`config.mk`:
```
export PLATFORM = asap7
export DESIGN_NAME = jzjpcc_mmio_bank
export DESIGN_NICKNAME = d
export VERILOG_FILES = /design/src/rtl/jzjpcc_mmio_bank.sv
export SDC_FILE = /design/constraint.sdc
export NUM_CORES = 2
export LEC_CHECK = 0
export BUFFER_PORTS_ARGS = -buffer_cell BUFx2_ASAP7_75t_R
export CAP_MARGIN = 20
export CORE_MARGIN = 1
export CORE_UTILIZATION = 41
export CORNER = TC
export DETAILED_ROUTE_END_ITERATION = 12
export GPL_TIMING_DRIVEN = 0
export PLACE_DENSITY_LB_ADDON = 0.12
export SYNTH_ARGS = -nofsm -noshare
export SYNTH_HDL_FRONTEND = slang
export SYNTH_SLANG_ARGS = --single-unit
export TNS_END_PERCENT = 30
```
`constraint.sdc`:
```
# times in ps, capacitances in fF
create_clock -name clock -period 410 [get_ports clock]
set_clock_uncertainty 15 [all_clocks]
set_input_delay 61.5 -clock clock [delete_from_list [all_inputs] [get_ports clock]]
set_output_delay 61.5 -clock clock [all_outputs]
set_load 1 [all_outputs]
```
`src/rtl/jzjpcc_mmio_bank.sv`:
```
// jzjpcc_mmio_bank: memory-mapped I/O bank occupying the top words of the
// 32-bit address space. It provides NUM_PORTS bidirectional 32-bit ports, each
// with a per-bit direction register, an input synchroniser, byte-masked writes
// and, optionally, input-change interrupt latching.
//
// Word map (T = 2^30 as a word index):
//   data port i        : T - NUM_PORTS + i
//   direction reg i    : T - 2*NUM_PORTS + i
//   pending register   : T - 2*NUM_PORTS - 1
//
// Ports:
//   clock, reset      sole clock; synchronous active-high reset
//   memAddress        word address [31:2] from execute
//   memWriteEnable    write strobe for memAddress
//   memByteMask       byte lanes to write
//   memDataToWrite    write data
//   memSelected       combinational region hit for memAddress
//   memDataRead       registered read data for the previous cycle's address
//   portInputs        asynchronous input pins, one 32-bit word per port
//   portOutputs       output registers
//   portDirections    direction registers (1 = output driven)
//   edgeIrq           OR of pending bits (only with JZJPCC_MMIO_EDGE_EN)
//
// Build option: define JZJPCC_MMIO_EDGE_EN to build the pending register,
// previous-value flops and the edgeIrq port. Without it the pending word is
// still decoded but reads 0 and ignores writes.
module jzjpcc_mmio_bank #(
  parameter int unsigned NUM_PORTS   = 8,
  parameter int unsigned SYNC_STAGES = 2
) (
  input  logic                        clock,
  input  logic                        reset,
  input  logic [29:0]                 memAddress,
  input  logic                        memWriteEnable,
  input  logic [3:0]                  memByteMask,
  input  logic [31:0]                 memDataToWrite,
  output logic                        memSelected,
  output logic [31:0]                 memDataRead,
  input  logic [NUM_PORTS-1:0][31:0]  portInputs,
  output logic [NUM_PORTS-1:0][31:0]  portOutputs,
  output logic [NUM_PORTS-1:0][31:0]  portDirections
`ifdef JZJPCC_MMIO_EDGE_EN
  ,
  output logic                        edgeIrq
`endif
);

  localparam int unsigned IDX_W     = (NUM_PORTS > 1) ? $clog2(NUM_PORTS) : 1;
  localparam logic [30:0] ADDR_TOP  = 31'h4000_0000;
  localparam logic [29:0] DATA_BASE = 30'(ADDR_TOP - 31'(NUM_PORTS));
  localparam logic [29:0] DIR_BASE  = 30'(ADDR_TOP - 31'(2 * NUM_PORTS));
  localparam logic [29:0] PEND_ADDR = DIR_BASE - 30'd1;

  logic             isData;
  logic             isDir;
  logic             isPend;
  logic [IDX_W-1:0] portIdx;
  logic [31:0]      bitMask;
  logic [31:0]      pendWord;
  logic [31:0]      readMux;

  logic [NUM_PORTS-1:0][31:0] syncFf [SYNC_STAGES];
  logic [NUM_PORTS-1:0][31:0] syncedIn;

  // The bank sits at the very top of the space, so each region is a lower bound
  assign memSelected = (memAddress >= PEND_ADDR);
  assign syncedIn    = syncFf[SYNC_STAGES-1];

  // Address decode and byte-lane expansion
  always_comb begin
    isData  = (memAddress >= DATA_BASE);
    isDir   = (memAddress >= DIR_BASE) && !isData;
    isPend  = (memAddress == PEND_ADDR);
    portIdx = isData ? IDX_W'(memAddress - DATA_BASE)
                     : IDX_W'(memAddress - DIR_BASE);
    for (int b = 0; b < 4; b++) begin
      bitMask[8*b +: 8] = {8{memByteMask[b]}};
    end
  end

`ifdef JZJPCC_MMIO_EDGE_EN
  logic [NUM_PORTS-1:0][31:0] prevSync;
  logic [NUM_PORTS-1:0]       pending;
  logic [NUM_PORTS-1:0]       pendSet;
  logic [NUM_PORTS-1:0]       pendClr;

  // Change detection on input-direction bits; W1C from the bus
  always_comb begin
    for (int i = 0; i < int'(NUM_PORTS); i++) begin
      pendSet[i] = |((syncedIn[i] ^ prevSync[i]) & ~portDirections[i]);
    end
    pendClr = (memWriteEnable && isPend) ? NUM_PORTS'(memDataToWrite & bitMask)
                                         : '0;
    pendWord = 32'(pending);
  end

  assign edgeIrq = |pending;

  // Set is applied after clear so a simultaneous edge is never lost
  always_ff @(posedge clock) begin
    if (reset) begin
      prevSync <= '0;
      pending  <= '0;
    end else begin
      prevSync <= syncedIn;
      pending  <= (pending & ~pendClr) | pendSet;
    end
  end
`else
  assign pendWord = '0;
`endif

  // Read mux; data port bits come from the output register or the pin per direction
  always_comb begin
    readMux = '0;
    if (isData) begin
      readMux = (portOutputs[portIdx] & portDirections[portIdx]) |
                (syncedIn[portIdx] & ~portDirections[portIdx]);
    end else if (isDir) begin
      readMux = portDirections[portIdx];
    end else if (isPend) begin
      readMux = pendWord;
    end
  end

  // Registered read, synchroniser chain and byte-masked register writes
  always_ff @(posedge clock) begin
    if (reset) begin
      memDataRead    <= '0;
      portOutputs    <= '0;
      portDirections <= '0;
      for (int s = 0; s < int'(SYNC_STAGES); s++) begin
        syncFf[s] <= '0;
      end
    end else begin
      memDataRead <= readMux;
      syncFf[0]   <= portInputs;
      for (int s = 1; s < int'(SYNC_STAGES); s++) begin
        syncFf[s] <= syncFf[s-1];
      end
      if (memWriteEnable && isData) begin
        portOutputs[portIdx] <= (portOutputs[portIdx] & ~bitMask) |
                                (memDataToWrite & bitMask);
      end
      if (memWriteEnable && isDir) begin
        portDirections[portIdx] <= (portDirections[portIdx] & ~bitMask) |
                                   (memDataToWrite & bitMask);
      end
    end
  end

endmodule

```
# After elaboration in Yosys (flattened, before gate mapping)
# Memories as Yosys holds them, arrays and structs flattened.
# Cells that the tools add are included.
[classes]
add_sub_neg = 2
order_cmp = 5
muxes = 18
bitwise = 12
reduce_logical = 5
[ops]
columns = ["operator", "n"]
rows = [
  ["bitwise mux 256 bit", 2],
  ["2-to-1 mux 256 bit", 2],
  ["binary-select mux 32 bit (select 3 bit)", 3],
  ["2-to-1 mux 32 bit", 6],
  ["AND 32 bit", 5],
  ["demux 32 bit (select 3 bit)", 1],
  ["OR 32 bit", 3],
  ["greater-or-equal comparator 30 bit (second input constant)", 3],
  ["inverter 32 bit", 2],
  ["subtractor 3 x 1 -> 3 bit (second input constant)", 2],
  ["logical AND 1 bit", 4],
  ["< comparator 3 x 4 -> 1 bit (second input constant)", 1],
  ["greater-or-equal comparator 3 x 1 -> 1 bit (second input constant)", 1],
  ["2-to-1 mux 1 bit", 3],
  ["2-to-1 mux 3 bit", 1],
  ["OR 1 bit", 2],
  ["zero test 1 bit", 1],
]
[word_totals]
regBits = 544
ramBits = 512
inputBits = 325
output_inout_bits = 545
elab_cells = 60
n_memories = 1
[mem_list]
columns = ["name", "depth", "width", "read_ports", "rd_clocked_by_memory_dff", "write_ports", "line", "text"]
rows = [
  ["syncFf", 2, 256, 2, 0, 2, "62", "logic [NUM_PORTS-1:0][31:0] syncFf [SYNC_STAGES];"],
]

# Logic depth before layout (Yosys ltp)
[depth]
word_depth = 8
ltp_mapped = 10
mapped_depth_nobuf = 6

# Worst setup path after synthesis
# OpenSTA, ideal clock, no wires.
[synth_path]
kind = "in2reg"
startpoint = "input port memAddress[24]"
endpoint = "register portDirections[185] (netlist bit)"
setup_time_ps = 19.1
arrival_time_ps = 299.3
required_ps = 375.9
slack_ps = 76.5
path_stages = 8
path_buffers = 2
path_cell_list = "AND4x1 > AND4x1 > AND3x1 > BUFx4f > AND3x1 > BUFx3 > OA21x2 > OA21x2"
[synth_via]
elab_chain_len = 7
word_cells_on_any_way = 16
classes_between = "4 x order compare; 6 x mux; 2 x bitwise; 4 x reduce/logical"
[synth_rtl]
columns = ["element", "line", "text"]
rows = [
  ["start: declaration", "33", "input logic [29:0] memAddress,"],
  ["greater-or-equal comparator 30 bit", "71", "isData = (memAddress >= DATA_BASE);"],
  ["2-to-1 mux 3 bit", "74", "portIdx = isData ? IDX_W'(memAddress - DATA_BASE)"],
  ["< comparator 3 x 4 -> 1 bit (not written as such), or another cell as far along", "146", "portDirections[portIdx] <= (portDirections[portIdx] & ~bitMask) |"],
  ["logical AND 1 bit (not written as such) or 2-to-1 mux 32 bit (tied branches)", "146", ""],
  ["2-to-1 mux 32 bit (not written as such) or AND 32 bit (tied branches)", "146", ""],
  ["demux 32 bit (select 3 bit) or OR 32 bit (tied branches)", "146", ""],
  ["bitwise mux 256 bit", "146", ""],
  ["end signal: indexed assignment", "146", ""],
  ["end: declaration", "41", "output logic [NUM_PORTS-1:0][31:0] portDirections"],
]
# Several ways; a longest one is shown, not always the timed one. The select of a mux whose other input is x is not followed.
# A chain may end at the register's enable or synchronous reset.

# Final worst setup path
[layout_path]
startpoint = "input port memAddress[1]"
endpoint = "register portDirections[12] (netlist bit)"
[layout_via]
elab_chain_len = 7
word_cells_on_any_way = 18
classes_between = "2 x add/sub; 4 x order compare; 6 x mux; 2 x bitwise; 4 x reduce/logical"
[layout_rtl]
columns = ["element", "line"]
rows = [
  ["greater-or-equal comparator 30 bit or subtractor 3 x 1 -> 3 bit (tied branches)", "71, 74, 75"],
  ["2-to-1 mux 3 bit", "74"],
  ["< comparator 3 x 4 -> 1 bit (not written as such), or another cell as far along", "146"],
  ["logical AND 1 bit (not written as such) or 2-to-1 mux 32 bit (tied branches)", "146"],
  ["2-to-1 mux 32 bit (not written as such) or AND 32 bit (tied branches)", "146"],
  ["demux 32 bit (select 3 bit) or OR 32 bit (tied branches)", "146"],
  ["bitwise mux 256 bit", "146"],
]
# Several ways; a longest one is shown, not always the timed one. The select of a mux whose other input is x is not followed.

==> run summary <==
The run finished with clean final reports. The number of buffers created by CTS is 56. The post-layout utilization of the core came out at 0.532. The count of final setup violators came out at 0. The area added between synthesis and finish is 28.4%. The wire length reported by the detailed router came out at 29.6 mm. DFFHQNx1_ASAP7_75t_R is the most common cell in the netlist. The most used flip-flop cell after synthesis is DFFHQNx1_ASAP7_75t_R. The internal reg-to-reg setup slack is 62 ps. TritonCTS built the clock tree.

In this run, distinct cell masters in the synthesized netlist total 43. In this run the static leakage power is 766 nW. The average wire per standard cell is 4.34 um.

The worst register-to-register path begins at portDirections[198]$_SDFFE_PP0P_. The number of instances in the synthesized netlist is 4452. Of all nets on the critical path, the largest fanout is 10. The power density relative to cell area is 7910 nW/um^2. The number of H-tree levels came out at 2.

The final period demand of the worst path is 409 ps. Hold timing on the final database bottoms out at a slack of 7.64 ps. Clock-pin slew was measured on the worst setup and hold paths at 20 ps. The antenna diode instance count came out at 0. The area share of xor/xnor cells in the synthesized design is 0. The final net count came out at 6739. The violation count after the first detailed-routing iteration is 1362. The total nets after synthesis came out at 4777. Dividing the detail-routed via count by the number of cells gives 8.29.

The sum of negative setup slack came out at 0 ps. The synthesized-area fraction occupied by ao, oa, aoi and oai cells is 0.256. Counting instances in the post-synthesis netlist gives the leading cell types as DFFHQNx1_ASAP7_75t_R, INVx1_ASAP7_75t_R, AND2x2_ASAP7_75t_R. The final-report max-slew violation count is 0.

The number of vias after detailed routing is 56500. The post-route DRC violation count came out at 0. The relative slew slack is 0.493. The share of synthesized area in the top cell type comes to 0.495. After synthesis, the largest family of logic cells by area is compound AO/OA/AOI/OAI gates. The share of cells above drive strength 1 came out at 0.519. The cell area reported after detailed placement came out at 696 um^2. The die covers 1680 um^2. The via count of the first global-routing pass is 47500. The wire length of the first global-routing pass is 37.8 mm. The critical path capture point type is a flip-flop.

The floorplan step set the die height to 40.9 um. The number of rows created at floorplan came out at 143. The overall overflow remaining after global route is 0.

Across every metal layer, demand over resource in global routing totals 0.203. The cell area that synthesis handed to floorplanning was 622 um^2. The fraction of the mapped netlist area in simple logic gates came out at 0.160.

For this run, the number of Yosys warnings is 1. The core footprint is 1500 um^2. For the worst-skew pair, the clock arrives at the later sink with an insertion delay of 120 ps. The buffers inserted during post-CTS setup optimization came out at 0.

The path with the worst hold slack has its endpoint at syncFf[0][158]$_SDFF_PP0_. The pin count of the biggest net entering global routing is 26. The effective utilization at floorplan is 0.414. The cell area after layout came out at 798 um^2. The root buffer cell chosen for the clock tree is BUFx8_ASAP7_75t_R. The hold-critical path depth came out at 5.

In this run the deepest clock path goes through 3 buffers. The number of I/O port buffers is 867. In the finished design, the share of the clock period the worst path needs comes to 0.999.

The iteration count of the initial detailed-routing pass is 5. The worst supply voltage drop on vdd came out at 0.00422 V. The source of the worst hold timing path is portInputs[158]. At the end of routability-driven placement, the weighted congestion stood at 0.698. The data arrival time of the critical path is 497 ps. The final number of hold-violating endpoints came out at 0.

Once detailed placement completed, the half-perimeter wirelength came to 22.6 mm. The share of flip-flops with an asynchronous set or reset after synthesis is 0. Of the total synthesized cell area, the portion taken by full adders, half adders and majority gates is 0.

The worst setup path is launched from an input pin. At the worst endpoint, the required time is 497 ps. The number of flip-flops and latches in the synthesized netlist is 1056. The type of the worst min-delay path is in2reg.

Static timing analysis puts the maximum clock frequency at 2.44 GHz. The die boundary width came out at 40.9 um. The cell count of the worst reg-to-reg path is 7. Across the run, the number of max-cap violations was 0. The antenna violation net count after detailed routing is 0. The slew at the pin closest to its max-slew limit is 162 ps. Setup repair after global routing left no endpoint under its margin.

The worst setup path is of the in2reg kind. The part of the Yosys area used for sequential elements came out at 0.495. The per-instance average area after synthesis came out at 0.140 um^2.

For this design, the sink count on the clock tree is 1056. Ranked by total cell area, the synthesized netlist is headed by DFFHQNx1_ASAP7_75t_R, AND2x2_ASAP7_75t_R, AO21x1_ASAP7_75t_R. Pin placement for this block handled 870 I/O pins.

The library cell occupying the most area in the post-synthesis netlist is DFFHQNx1_ASAP7_75t_R. The worst register-to-register path ends at portDirections[134]$_SDFFE_PP0P_.
-- layout by cell type (no fill, tap or decap), types with 6 or more instances in the layout --
master                instances
BUFx2_ASAP7_75t_R          2166
DFFHQNx1_ASAP7_75t_R       1056
INVx1_ASAP7_75t_R           586
AND2x2_ASAP7_75t_R          434
AO21x1_ASAP7_75t_R          380
NOR2x1_ASAP7_75t_R          303
OA211x2_ASAP7_75t_R         253
OAI22x1_ASAP7_75t_R         219
OA21x2_ASAP7_75t_R          159
NAND2x1_ASAP7_75t_R         139
BUFx3_ASAP7_75t_R            82
OR3x1_ASAP7_75t_R            66
BUFx16f_ASAP7_75t_R          52
AND3x1_ASAP7_75t_R           48
AOI211x1_ASAP7_75t_R         48
OAI21x1_ASAP7_75t_R          40
AO22x1_ASAP7_75t_R           38
OR2x2_ASAP7_75t_R            36
AO221x1_ASAP7_75t_R          35
OA22x2_ASAP7_75t_R           30
AND4x1_ASAP7_75t_R           29
AO32x1_ASAP7_75t_R           28
OA222x2_ASAP7_75t_R          25
AOI22x1_ASAP7_75t_R          23
BUFx4f_ASAP7_75t_R           20
OR4x1_ASAP7_75t_R            20
AOI221x1_ASAP7_75t_R         15
AOI21x1_ASAP7_75t_R          14
OA33x2_ASAP7_75t_R           14
INVx3_ASAP7_75t_R            12
NAND3x1_ASAP7_75t_R          12
AO222x2_ASAP7_75t_R          11
BUFx10_ASAP7_75t_R            9
BUFx24_ASAP7_75t_R            7
BUFx6f_ASAP7_75t_R            6
-- routing by layer --
layer  vias to the layer above  wire length [um]  global-route usage  share of wire
M2                       30900              9090               0.399           0.31
M3                        5652             14000               0.416           0.47
M4                        1038              4620               0.104           0.16
M1                       18900                 -                   -              -
M5                          28              1850              0.0737          0.063
M7                           -                33             0.00185         0.0011
M6                           6                40             0.00166         0.0014
-- cell type report --
class                           instances  area [um^2]
Fill cell                            7727          703
Multi-Input combinational cell       2446          259
Buffer                                361         29.3
Tap cell                              358         10.4
Sequential cell                      1056          308
Clock inverter                         18         3.40
Clock buffer                           86         23.7
Inverter                              589         25.8
Timing Repair Buffer                 1904          139
-- worst max-delay path, stage by stage --
cell                  delay (ps)
BUFx2_ASAP7_75t_R             19
BUFx6f_ASAP7_75t_R            26
BUFx3_ASAP7_75t_R             40
BUFx2_ASAP7_75t_R             65
BUFx2_ASAP7_75t_R             63
AOI221x1_ASAP7_75t_R          72
AO21x1_ASAP7_75t_R            65
OA211x2_ASAP7_75t_R           45
-- metrics by stage --
step | total power, mW | setup slack (ps) | std cells
after floorplan | 3.60 | 76.5 | 4452
after global placement | 3.82 | -88.8 | 5677
after detailed placement | 3.83 | -88.6 | 5677
after CTS | 6.27 | 8.81 | 6817
after global routing | 6.38 | 2.98 | 6818
final | 6.31 | 0.508 | 6818
-- worst max path at each step --
stage                   start                               end  depth (start not counted)
2_1_floorplan  memAddress[24]  portDirections[185]$_SDFFE_PP0P_                          8
3_3_place_gp    memAddress[1]  portDirections[152]$_SDFFE_PP0P_                          8
3_5_place_dp    memAddress[1]  portDirections[152]$_SDFFE_PP0P_                          8
4_1_cts         memAddress[0]                       memSelected                          8
5_1_grt         memAddress[0]                       memSelected                          8
6_report        memAddress[1]   portDirections[12]$_SDFFE_PP0P_                          8
-- logic make-up after synthesis --
logic type,count (synthesis)
DFF,1056
and+or+nand+nor,1109
AOI/OAI and AO/OA,1337
buffers and inverters,950
-- where the power goes --
| part | switching, mW | leakage, nW | internal (mW) |
|---|---|---|---|
| Combinational | 0.449 | 492 | 0.336 |
| Sequential | 0.0295 | 235 | 3.09 |
| Clock | 1.15 | 39.6 | 1.25 |
-- sequential cells by signal, indices dropped and copies added (netlist names) --
name            flops
memDataRead        32
portDirections    256
portOutputs       256
syncFf            512
-- repair_timing --
| item | CTS | global route |
|---|---|---|
| gates resized for setup | 0 | 1 |
| hold buffers | 1036 | 1 |
| endpoints found under the hold margin | 407 | 1 |
| setup endpoints to repair | 0 | 1 |
Note: power is estimated with default switching activity, not from simulation.
